<file path="src/rtl/vga_timing_gen.sv">
// Parametrised VGA raster timing generator: clock divider, h/v counters,
// registered sync/blank/position outputs and line/frame start strobes.
module vga_timing_gen #(
  parameter int H_ACTIVE = 640,
  parameter int H_FP     = 16,
  parameter int H_SYNC   = 96,
  parameter int H_BP     = 48,
  parameter int V_ACTIVE = 480,
  parameter int V_FP     = 10,
  parameter int V_SYNC   = 2,
  parameter int V_BP     = 33,
  parameter int CLK_DIV  = 2,
  parameter int HS_POL   = 0,
  parameter int VS_POL   = 0,
  parameter int POS_W    = 10
) (
  input  logic             clk,
  input  logic             rst,
  input  logic             en,
  output logic             vga_clk,
  output logic             pix_ce,
  output logic             h_sync,
  output logic             v_sync,
  output logic             blank_n,
  output logic             sync_n,
  output logic [POS_W-1:0] pos_x,
  output logic [POS_W-1:0] pos_y,
  output logic             line_start,
  output logic             frame_start
);

  localparam int H_TOTAL = H_ACTIVE + H_FP + H_SYNC + H_BP;
  localparam int V_TOTAL = V_ACTIVE + V_FP + V_SYNC + V_BP;
  localparam int XW      = POS_W + 1;

  if ((H_TOTAL - 1) >= (1 << POS_W)) begin : g_bad_h
    $error("vga_timing_gen: H_TOTAL-1 does not fit in POS_W bits");
  end
  if ((V_TOTAL - 1) >= (1 << POS_W)) begin : g_bad_v
    $error("vga_timing_gen: V_TOTAL-1 does not fit in POS_W bits");
  end
  if ((CLK_DIV % 2) != 0 || CLK_DIV < 2 || CLK_DIV > 16) begin : g_bad_div
    $error("vga_timing_gen: CLK_DIV must be even and within 2..16");
  end

  localparam logic [POS_W-1:0] H_LAST   = POS_W'(H_TOTAL - 1);
  localparam logic [POS_W-1:0] V_LAST   = POS_W'(V_TOTAL - 1);
  // One extra bit so thresholds equal to 2**POS_W do not alias to zero.
  localparam logic [XW-1:0]    H_ACT_END = XW'(H_ACTIVE);
  localparam logic [XW-1:0]    HS_START  = XW'(H_ACTIVE + H_FP);
  localparam logic [XW-1:0]    HS_END    = XW'(H_ACTIVE + H_FP + H_SYNC);
  localparam logic [XW-1:0]    V_ACT_END = XW'(V_ACTIVE);
  localparam logic [XW-1:0]    VS_START  = XW'(V_ACTIVE + V_FP);
  localparam logic [XW-1:0]    VS_END    = XW'(V_ACTIVE + V_FP + V_SYNC);
  localparam logic [3:0]       DIV_LAST  = 4'(CLK_DIV - 1);
  localparam logic [3:0]       DIV_HALF  = 4'(CLK_DIV / 2);
  localparam logic             HS_ON     = (HS_POL != 0);
  localparam logic             VS_ON     = (VS_POL != 0);

  logic [3:0]       div_cnt;
  logic [3:0]       div_next;
  logic [POS_W-1:0] x_next;
  logic [POS_W-1:0] y_next;
  logic [XW-1:0]    xe;
  logic [XW-1:0]    ye;

  assign sync_n = 1'b0;

  always_comb begin
    pix_ce   = en && (div_cnt == DIV_LAST);
    div_next = (div_cnt == DIV_LAST) ? '0 : div_cnt + 4'd1;
    x_next   = pos_x;
    y_next   = pos_y;
    if (pix_ce) begin
      if (pos_x == H_LAST) begin
        x_next = '0;
        y_next = (pos_y == V_LAST) ? '0 : pos_y + POS_W'(1);
      end else begin
        x_next = pos_x + POS_W'(1);
      end
    end
    xe = {1'b0, x_next};
    ye = {1'b0, y_next};
  end

  // Sync/blank are derived from the next counter values so they stay aligned with pos_x/pos_y.
  always_ff @(posedge clk) begin
    if (!rst) begin
      div_cnt     <= '0;
      vga_clk     <= 1'b0;
      pos_x       <= H_LAST;
      pos_y       <= V_LAST;
      blank_n     <= 1'b0;
      h_sync      <= ~HS_ON;
      v_sync      <= ~VS_ON;
      line_start  <= 1'b0;
      frame_start <= 1'b0;
    end else if (en) begin
      div_cnt     <= div_next;
      vga_clk     <= (div_next >= DIV_HALF);
      pos_x       <= x_next;
      pos_y       <= y_next;
      blank_n     <= (xe < H_ACT_END) && (ye < V_ACT_END);
      h_sync      <= ((xe >= HS_START) && (xe < HS_END)) ? HS_ON : ~HS_ON;
      v_sync      <= ((ye >= VS_START) && (ye < VS_END)) ? VS_ON : ~VS_ON;
      line_start  <= pix_ce && (x_next == '0);
      frame_start <= pix_ce && (x_next == '0) && (y_next == '0);
    end else begin
      line_start  <= 1'b0;
      frame_start <= 1'b0;
    end
  end

endmodule

</file>
<file path="config.mk">
export PLATFORM = ihp-sg13g2
export DESIGN_NAME = vga_timing_gen
export DESIGN_NICKNAME = d
export VERILOG_FILES = /design/src/rtl/vga_timing_gen.sv
export SDC_FILE = /design/constraint.sdc
export NUM_CORES = 1
export LEC_CHECK = 0
export BUFFER_PORTS_ARGS = -buffer_cell sg13g2_buf_2
export CORE_MARGIN = 25
export CORE_UTILIZATION = 56
export CTS_CLUSTER_SIZE = 8
export DETAILED_ROUTE_END_ITERATION = 7
export PLACE_DENSITY = 0.81
export SYNTH_ARGS = -nofsm -noshare
export SYNTH_HDL_FRONTEND = slang
export SYNTH_SLANG_ARGS = --single-unit
export TNS_END_PERCENT = 100
</file>
<file path="constraint.sdc">
create_clock -name clk -period 1.8 [get_ports clk]
set_input_delay 0.36 -clock clk [delete_from_list [all_inputs] [get_ports clk]]
set_output_delay 0.36 -clock clk [all_outputs]
set_load 0.005 [all_outputs]
</file>
<file path="ihp-sg13g2_excerpts/config.mk">
# From ihp-sg13g2/config.mk (excerpt)
# The design's config.mk overrides what is set with ?=.
export DONT_USE_CELLS += \
sg13g2_lgcp_1 \
sg13g2_sighold \
sg13g2_slgcp_1 \
sg13g2_dfrbp_2
export CORE_MARGIN ?= 17.5
export PLACE_DENSITY ?= 0.65
export MIN_ROUTING_LAYER    ?= Metal2
export MAX_ROUTING_LAYER    ?= Metal5
</file>
<file path="ihp-sg13g2_excerpts/tech.lef">
# From ihp-sg13g2/lef/sg13g2_tech.lef (excerpt)
LAYER Metal1
  TYPE ROUTING ;
  DIRECTION HORIZONTAL ;
  PITCH 0.42 ;
  WIDTH 0.16 ;
END Metal1
LAYER Metal2
  TYPE ROUTING ;
  DIRECTION VERTICAL ;
  PITCH 0.48 ;
  WIDTH 0.20 ;
END Metal2
LAYER Metal3
  TYPE ROUTING ;
  DIRECTION HORIZONTAL ;
  PITCH 0.42 ;
  WIDTH 0.20 ;
END Metal3
LAYER Metal4
  TYPE ROUTING ;
  DIRECTION VERTICAL ;
  PITCH 0.48 ;
  WIDTH 0.20 ;
END Metal4
LAYER Metal5
  TYPE ROUTING ;
  DIRECTION HORIZONTAL ;
  PITCH 0.42 ;
  WIDTH 0.20 ;
END Metal5
# From ihp-sg13g2/lef/sg13g2_stdcell.lef (excerpt)
SITE CoreSite
  CLASS CORE ;
  SIZE 0.48 BY 3.78 ;
END CoreSite
</file>
<file path="ihp-sg13g2_excerpts/setRC.tcl">
# From ihp-sg13g2/setRC.tcl (excerpt)
# Resistance in kohm and capacitance in pF, per um of wire. Final timing uses extracted values instead.
set_layer_rc -layer Metal2 -resistance 2.53519E-03 -capacitance 1.69121E-04
set_layer_rc -layer Metal3 -resistance 1.54329E-03 -capacitance 1.82832E-04
set_layer_rc -layer Metal4 -resistance 6.31424E-04 -capacitance 1.66454E-04
set_layer_rc -layer Metal5 -resistance 6.84051E-04 -capacitance 8.57431E-05
set_wire_rc -signal -resistance 2.07259E-03 -capacitance 1.73072E-04
set_wire_rc -clock -resistance 2.48603E-03 -capacitance 1.44812E-04
</file>
<file path="ihp-sg13g2_excerpts/cells.lib">
/* Parts of the Liberty data used for synthesis and timing (excerpt, values as in the source).
   Cells: for some kinds of gate, the type with the most instances after synthesis. It also covers
   part of the worst setup path after layout. Delay tables are given for some arcs of that path.
   Further tables are examples, with their first few index points only. Everything else is left out.
   */
/* ihp-sg13g2/lib/sg13g2_stdcell_typ_1p20V_25C.lib */
library (sg13g2_stdcell_typ_1p20V_25C) {
  delay_model : table_lookup;
  capacitive_load_unit (1,pf);
  leakage_power_unit : "1pW";
  time_unit : "1ns";
  voltage_unit : "1V";
  input_threshold_pct_fall : 50;
  input_threshold_pct_rise : 50;
  nom_temperature : 25;
  nom_voltage : 1.2;
  output_threshold_pct_fall : 50;
  output_threshold_pct_rise : 50;
  slew_lower_threshold_pct_fall : 20;
  slew_lower_threshold_pct_rise : 20;
  slew_upper_threshold_pct_fall : 80;
  slew_upper_threshold_pct_rise : 80;
  operating_conditions (sg13g2_stdcell_typ_1p20V_25C) {
    process : 1;
    temperature : 25;
    voltage : 1.2;
  }
  power_lut_template (POWER_7x7ds1) {
    variable_1 : input_transition_time;
    variable_2 : total_output_net_capacitance;
  }
  lu_table_template (TIMING_DELAY_7x7ds1) {
    variable_1 : input_net_transition;
    variable_2 : total_output_net_capacitance;
  }
  power_lut_template (passive_POWER_7x1ds1) {
    variable_1 : input_transition_time;
  }
  cell (sg13g2_a21oi_1) {
    area : 9.072;
    cell_leakage_power : 114.477;
    pin (Y) {
      direction : "output";
      function : "!((A1*A2)+B1)";
      max_capacitance : 0.3;
    }
    pin (A1) {
      direction : "input";
      capacitance : 0.00301392;
    }
    pin (A2) {
      direction : "input";
      capacitance : 0.00304949;
    }
    pin (B1) {
      direction : "input";
      capacitance : 0.00287829;
    }
  }
  cell (sg13g2_dfrbpq_1) {
    area : 48.9888;
    cell_leakage_power : 510.516;
    pin (Q) {
      direction : "output";
      function : "IQ";
      max_capacitance : 0.3;
      timing () {
        related_pin : "CLK";
        timing_sense : non_unate;
        timing_type : rising_edge;
        cell_fall (TIMING_DELAY_7x7ds1) {
          index_1 ("0.0186, 0.0966, 0.174, 0.3294, 0.6408, 1.263, 2.5074");
          index_2 ("0.001, 0.0234, 0.039, 0.0648, 0.108, 0.18, 0.3");
          values ( \
            "0.154285, 0.209118, 0.243731, 0.300859, 0.396453, 0.555453, 0.820278", \
            "0.191894, 0.246853, 0.281603, 0.338701, 0.434144, 0.593605, 0.857955", \
            "0.217177, 0.272107, 0.306819, 0.363899, 0.459339, 0.618299, 0.883161", \
            "0.253708, 0.308658, 0.343414, 0.400468, 0.495945, 0.654813, 0.919667", \
            "0.304544, 0.359502, 0.394272, 0.451322, 0.546755, 0.705678, 0.97054", \
            "0.373717, 0.428682, 0.463415, 0.520528, 0.615938, 0.774976, 1.03977", \
            "0.460282, 0.51517, 0.549932, 0.607023, 0.702482, 0.861511, 1.12629" \
          );
        }
      }
    }
    pin (CLK) {
      direction : "input";
      capacitance : 0.00276968;
      internal_power () {
        rise_power (passive_POWER_7x1ds1) {
          index_1 ("0.0186, 0.0966");
          values ( \
            "0.0110468, 0.0106605" \
          );
        }
      }
    }
    pin (D) {
      direction : "input";
      capacitance : 0.00141962;
    }
    pin (RESET_B) {
      direction : "input";
      capacitance : 0.00508666;
    }
    ff (IQ,IQN) {
      clear : "RESET_B'";
      clocked_on : "CLK";
      next_state : "D";
    }
  }
  cell (sg13g2_nand2_1) {
    area : 7.2576;
    cell_leakage_power : 81.2456;
    pin (Y) {
      direction : "output";
      function : "!(A*B)";
      max_capacitance : 0.3;
    }
    pin (A) {
      direction : "input";
      capacitance : 0.00288593;
    }
    pin (B) {
      direction : "input";
      capacitance : 0.00297812;
    }
  }
  cell (sg13g2_nor2_1) {
    area : 7.2576;
    cell_leakage_power : 82.9235;
    pin (Y) {
      direction : "output";
      function : "!(A+B)";
      max_capacitance : 0.3;
      internal_power () {
        related_pin : "B";
        rise_power (POWER_7x7ds1) {
          index_1 ("0.0186, 0.0966");
          index_2 ("0.001, 0.0234, 0.039");
          values ( \
            "0.00214703, 0.00254861, 0.00255102", \
            "0.00206685, 0.00230515, 0.00233929" \
          );
        }
      }
    }
    pin (A) {
      direction : "input";
      capacitance : 0.00304068;
    }
    pin (B) {
      direction : "input";
      capacitance : 0.00291906;
    }
  }
  cell (sg13g2_xnor2_1) {
    area : 14.5152;
    pin (Y) {
      direction : "output";
      function : "!(A^B)";
      max_capacitance : 0.3;
      timing () {
        related_pin : "B";
        timing_sense : non_unate;
        timing_type : combinational;
        cell_fall (TIMING_DELAY_7x7ds1) {
          index_1 ("0.0186, 0.0966, 0.174, 0.3294, 0.6408, 1.263, 2.5074");
          index_2 ("0.001, 0.0234, 0.039, 0.0648, 0.108, 0.18, 0.3");
          values ( \
            "0.0417193, 0.137047, 0.201079, 0.306714, 0.483506, 0.778165, 1.26886", \
            "0.0675306, 0.173567, 0.238452, 0.344595, 0.521668, 0.816716, 1.30723", \
            "0.0833229, 0.204682, 0.272579, 0.380088, 0.557519, 0.852631, 1.3439", \
            "0.103702, 0.256029, 0.332223, 0.44697, 0.62826, 0.924057, 1.41522", \
            "0.127592, 0.335639, 0.429565, 0.561897, 0.759877, 1.06631, 1.56026", \
            "0.154377, 0.452272, 0.576103, 0.743953, 0.978479, 1.3217, 1.84264", \
            "0.190643, 0.607598, 0.784516, 1.01205, 1.31491, 1.73413, 2.3301" \
          );
        }
      }
    }
    pin (A) {
      direction : "input";
      capacitance : 0.00562179;
    }
    pin (B) {
      direction : "input";
      capacitance : 0.00508831;
    }
  }
}
</file>
# Word-level counts from Yosys, hierarchy flattened
# Index checks and enable logic that the tools add are counted.
[totals] regBits=30 elab_cells=39
[op_classes] n_addsub=3 magnitude_cmp=7 eq_ne=3 n_mux=8 reduce_logical=9
[op_table] operator="10-bit two-way mux" n=5
[op_table] operator="10-bit by 1-bit adder with 10-bit output, second input constant" n=2
[op_table] operator="10-bit equality test, second input constant" n=2
[op_table] operator="10-bit zero test" n=2
[op_table] operator="10-bit less-than comparator, second input constant" n=2
[op_table] operator="10-bit by 9-bit less-than comparator with 1-bit output, second input constant" n=2
[op_table] operator="10-bit greater-or-equal comparator, second input constant" n=1
[op_table] operator="10-bit by 9-bit greater-or-equal comparator with 1-bit output, second input constant" n=1
[op_table] operator="1-bit logical AND" n=6
[op_table] operator="4-bit by 1-bit adder with 4-bit output, second input constant" n=1
[op_table] operator="4-bit by 1-bit equality test with 1-bit output, second input constant" n=1
[op_table] operator="4-bit by 1-bit greater-or-equal comparator with 1-bit output, second input constant" n=1
[op_table] operator="4-bit two-way mux" n=1
[op_table] operator="1-bit two-way mux" n=2
[op_table] operator="2-bit AND reduction" n=1

# Logic depth before layout (Yosys ltp)
[depth] depth_word=7 ltp_mapped=8 ltp_nobuf=6

# Worst setup path after synthesis
# OpenSTA, ideal clock, no wires.
[synth_path] kind="input-to-reg" startpoint="in en" endpoint="reg frame_start" setup_time_ps=120 t_arrival_ps=1400 required_ps=1680 slack_ps=280 stages=8 path_cell_list="buf_8 > nand2_2 > or4_1 > buf_4 > nor2_2 > nand4_1 > mux2_1 > and4_1"
[synth_via] elab_chain_cells=5 word_cells_on_any_way=8 classes_between="2 x mux; 6 x reduce/logical"
[synth_rtl] element="start: declaration" line_no="19" text="input logic en,"
[synth_rtl] element="1-bit logical AND" line_no="70" text="pix_ce = en && (div_cnt == DIV_LAST);"
[synth_rtl] element="10-bit two-way mux" line_no="74" text="if (pix_ce) begin"
[synth_rtl] element="10-bit zero test" line_no="107" text="frame_start <= pix_ce && (x_next == '0) && (y_next == '0);"
[synth_rtl] element="1-bit logical AND (2 in series)" line_no="107"
[synth_rtl] element="end signal: assignment" line_no="107"
[synth_rtl] element="end: declaration" line_no="29" text="output logic frame_start"
# Parallel ways exist; a longest one is shown, timed or not.
# A chain may end at the register's enable or synchronous reset.

# Worst setup path in the final report
[layout_path] startpoint="reg div_cnt[1]" endpoint="reg v_sync"
[layout_via] elab_chain_cells=6 word_cells_on_any_way=7 classes_between="2 x order compare; 1 x eq/ne; 2 x mux; 2 x reduce/logical"
[layout_rtl] element="start: declaration" line_no="60" text="logic [3:0] div_cnt;"
[layout_rtl] element="start signal: assignment" line_no="99" text="div_cnt <= div_next;"
[layout_rtl] element="4-bit by 1-bit equality test with 1-bit output (*)" line_no="70"
[layout_rtl] element="1-bit logical AND (*)" line_no="70"
[layout_rtl] element="10-bit two-way mux (*)" line_no="74"
[layout_rtl] element="10-bit by 9-bit greater-or-equal comparator with 1-bit output or 10-bit by 9-bit less-than comparator with 1-bit output (tied branches)" line_no="105" text="v_sync <= ((ye >= VS_START) && (ye < VS_END)) ? VS_ON : ~VS_ON;"
[layout_rtl] element="1-bit logical AND (*)" line_no="105"
[layout_rtl] element="1-bit two-way mux (*)" line_no="105"
[layout_rtl] element="end signal: assignment" line_no="95" text="v_sync <= ~VS_ON;"
[layout_rtl] element="end signal: assignment" line_no="105"
[layout_rtl] element="end: declaration" line_no="23" text="output logic v_sync,"
# Every way passes the cells marked *; elsewhere a longest branch is shown, timed or not.

# The excerpt's cells in the synthesized netlist
[synth_cell_usage] lib_cell="dfrbpq_1" n=30 area_um2=1469.7
[synth_cell_usage] lib_cell="nor2_1" n=29 area_um2=210.5
[synth_cell_usage] lib_cell="nand2_1" n=19 area_um2=137.9
[synth_cell_usage] lib_cell="a21oi_1" n=13 area_um2=117.9
[synth_cell_usage] lib_cell="xnor2_1" n=8 area_um2=116.1
[synth_cell_usage] lib_cell="types not in the excerpt (30)" n=97 area_um2=1039.6
[synth_cell_usage] lib_cell="total" n=196 area_um2=3091.7

# Slew, load and delay along the final worst setup path
# Extracted parasitics: loads include the wires, and delays are computed at the effective capacitance, not at the whole load.
[layout_launch] kind="reg-to-reg" launch_clk_at_ns=0.2208
[layout_arcs] lib_cell="dfrbpq_1" arc="CLK -> Q" edges="rise -> fall" input_wire_delay_ns=0.0000 input_slew_ns=0.0397 output_load_pF=0.0237 arc_delay_ns=0.2198 t_out_ns=0.4406
[layout_arcs] lib_cell="or3_2" arc="B -> X" edges="fall -> fall" input_wire_delay_ns=0.0002 input_slew_ns=0.0786 output_load_pF=0.0229 arc_delay_ns=0.2277 t_out_ns=0.6686
[layout_arcs] lib_cell="or4_1" arc="B -> X" edges="fall -> fall" input_wire_delay_ns=0.0003 input_slew_ns=0.0708 output_load_pF=0.0111 arc_delay_ns=0.2384 t_out_ns=0.9074
[layout_arcs] lib_cell="buf_1" arc="A -> X" edges="fall -> fall" input_wire_delay_ns=0.0000 input_slew_ns=0.0678 output_load_pF=0.0240 arc_delay_ns=0.1307 t_out_ns=1.0381
[layout_arcs] lib_cell="nor3_2" arc="B -> Y" edges="fall -> rise" input_wire_delay_ns=0.0003 input_slew_ns=0.0808 output_load_pF=0.0229 arc_delay_ns=0.1835 t_out_ns=1.2219
[layout_arcs] lib_cell="xnor2_1" arc="B -> Y" edges="rise -> fall" input_wire_delay_ns=0.0004 input_slew_ns=0.1795 output_load_pF=0.0076 arc_delay_ns=0.1199 t_out_ns=1.3421
[layout_arcs] lib_cell="nor4_1" arc="A -> Y" edges="fall -> rise" input_wire_delay_ns=0.0000 input_slew_ns=0.0712 output_load_pF=0.0040 arc_delay_ns=0.1687 t_out_ns=1.5109
[layout_arcs] lib_cell="a22oi_1" arc="A2 -> Y" edges="rise -> fall" input_wire_delay_ns=0.0000 input_slew_ns=0.1346 output_load_pF=0.0026 arc_delay_ns=0.0962 t_out_ns=1.6071
[layout_capture] t_arrival_ns=1.6071 required_ns=1.8893 slack_ns=0.2822

==> key figures <==
Outcome
  • Status: finished clean

CTS
  • CTS-repair resized insts: 0
  • CTS H-tree lvls: 3
  • Clock transition at the registers of the reported paths: 0.04 ns
  • Longest Clk Path Bufs: 2
  • Clock Sink Count: 30
  • Num CTS Buffers: 9
  • Root Driver: buf_4
  • Post-CTS Hold Fix Bufs: 0
  • Post-CTS Setup Repair Bufs: 0
  • CTS tree: done
  • Insertion delay to the later sink of the worst-skew pair: 0.22 ns

Setup path
  • Critical path, cell by cell: or3_2 -> or4_1 -> buf_1 -> nor3_2 -> xnor2_1 -> nor4_1 -> a22oi_1
  • Arr. time, crit path: 1.61 ns
  • Crit path from: div_cnt[1]
  • CP required: 1.89 ns
  • Critical Path Fanout Max: 6
  • Crit. End Element: register
  • Worst setup SP type: register
  • Slowest-stage cell, CP: or4_1
  • Worst flop-to-flop path startpoint: div_cnt[1]
  • Critical path type: reg -> reg
  • CP peak stage delay: 0.24 ns

Hold path
  • HP Start: v_sync
  • Worst hold path type: reg -> reg

Die
  • Io pins: 31
  • DIE WIDTH: 124 um
  • Std-Cell Rows: 19
  • Die area: 15500 um^2
  • Initial cell density of the core: 58.6%
  • Core area: 5270 um^2
  • Tap cells: 0
  • Die height: 124 um

GRT
  • Total track usage: 5.48%
  • Largest net degree at the start of global routing: 9
  • Vias in the first global route: 1504
  • Residual overflow from global routing: 0
  • Initial antenna violation count: 0
  • Global-route wire length before repair: 9410 um

Synthesis
  • Register area share after synthesis: 47.5%
  • Syn Area/Cell: 15.8 um^2
  • Gate Count Post-Synth: 196
  • Top post-synthesis cells by count: dfrbpq_1 (30), nor2_1 (29), nand2_1 (19), a21oi_1 (13), nand4_1 (11)
  • Simple-gate share of the synthesized area: 29.6%
  • Combinational family with the most area after synthesis: simple AND/OR/NAND/NOR gates
  • Yosys top cell by area: dfrbpq_1
  • Unique masters post-synth: 35
  • Synth area leaders: dfrbpq_1 (48%), nor2_1 (6.8%), nand2_1 (4.5%), xor2_1 (4.2%), nand4_1 (3.9%)
  • #FFs+latches synth: 30
  • Synth Cell Area: 3090 um^2
  • Compound-cell area share of the yosys netlist: 9.56%
  • Mux cell area share after synthesis: 1.23%
  • Top FF cell, synth: dfrbpq_1
  • Top cell type's share of synthesized area: 47.5%
  • Syn. warnings: 1
  • Count leader, synth: dfrbpq_1
  • XOR/XNOR Fraction of Synth Area: 7.98%

Detailed routing
  • Drc violations: 0
  • Vias per inst: 5.59
  • Routed WL: 5860 um
  • WL Metal3: 2420 um
  • Antenna-violating nets left: 0
  • Pre-antenna DRT Iters: 4
  • Vias: 1520
  • Metal2 wire length: 3210 um
  • Drt wl/cell: 21.6 um
  • Routed Metal4 length: 203 um
  • Initial DRC Count: 102

Placed design
  • Post-DP HPWL: 4770 um
  • GPL Wtd Cong: 0.486
  • Port Buffers: 29

Cells and area
  • Fin nets: 275
  • Area delta synth->final: 20.8%
  • Fraction of layout cells with a size suffix above 1: 16.2%
  • Multi-input logic area: 1500 um^2
  • # diodes: 0
  • Fill cells: 268
  • Sequential cell area: 1470 um^2

Run
  • Max-cap viol count: 0

Timing
  • Tmin final: 1.52 ns
  • Final hold violation count: 0
  • Fin. max-slew vios: 0
  • Fmax: 659 MHz
  • Rel. slew slack: 87.8%
  • RSZ-0062 raised after global routing: no
  • Fin crit share: 84.3%
  • TNS Setup: 0 ns
  • WHS: 0.300 ns
  • Setup Viol. Count Final: 0
  • Slew @ Worst Pin: 0.305 ns
  • Max-fanout violation count: 0
  • Clk_skew: 0.00652 ns

Pwr
  • Pleak: 112 nW
  • Worst VDD drop: 4.00 mV
  • PwrDens: 370 nW/um^2
==> state kept, by name, summed over array words and instances (netlist names) <==
signal       cells
pos_y           10
vga_clk          1
line_start       1
h_sync           1
div_cnt          4
blank_n          1
frame_start      1
pos_x           10
v_sync           1
==> cell families after synthesis <==
family                 count (synthesis)
multiplexers                           2
AO/OA/AOI/OAI                         30
other                                  2
XOR/XNOR                              17
flip-flops                            30
buffers and inverters                 14
AND/OR/NAND/NOR                      101
==> path summary, 6_finish.rpt <==
kind                                to  slack, ns  depth (start not counted)
worst min-delay path            v_sync       0.30                          2
worst max-delay path            v_sync       0.28                          7
worst max register to register  v_sync       0.28                          7
worst min register to register  v_sync       0.30                          2
==> worst max-delay path: cells and delay by family, from the launching register on <==
kind / cells / cell delay [ns]
AO/OA/AOI/OAI: 1 / 0.10
AND/OR/NAND/NOR: 4 / 0.82
XOR/XNOR: 1 / 0.12
flip-flops: 1 / 0.22
buffers and inverters: 1 / 0.13
==> layout by cell type, fill, tap and decap left out, drive strengths merged, types with 3 or more instances in the layout <==
cell and instances:
nor3 7, inv 10, buf 51, nor4 3, o21ai 10, nand3 6, nor2 30, nand2 20
xor2 9, a21o 4, and3 3, dfrbpq 30, a21oi 13, tiehi 30, and2 9, nand4 11
xnor2 8, or2 3, nand2b 3
==> layer usage <==
metal	GRT usage (%)	vias to the layer above	share of wire (%)
Metal1	-	819	-
Metal2	14.9	663	55
Metal3	7.87	33	41
Metal4	0	5	3.5
Metal5	0	-	0.49
==> per-stage QoR <==
stage	instance area [um^2]	std cells	util, %	setup slack, ns	power [mW]
floorplan	3300	225	-	0.280	1.01
global placement	3590	261	68.1	0.262	1.05
detailed placement	3590	261	68.1	0.200	1.05
CTS	3730	272	70.8	0.292	1.39
global route	3730	272	70.8	0.146	1.44
finish	3730	272	70.8	0.282	1.38
==> area by class of cell <==
cell class / count / area share [%]
clock buffers: 9 / 3.50
multi-input cells: 150 / 40.1
tie cells: 31 / 6.03
inverters: 8 / 1.17
flip-flops and latches: 30 / 39.4
clock inverters: 2 / 0.292
repair buffers: 42 / 9.57
==> power breakdown <==
group          internal, mW  switching, mW
Sequential            0.897         0.0160
Clock                 0.185          0.152
Combinational        0.0538         0.0765
Total                  1.14          0.245
(Power assumes the default switching activity.)
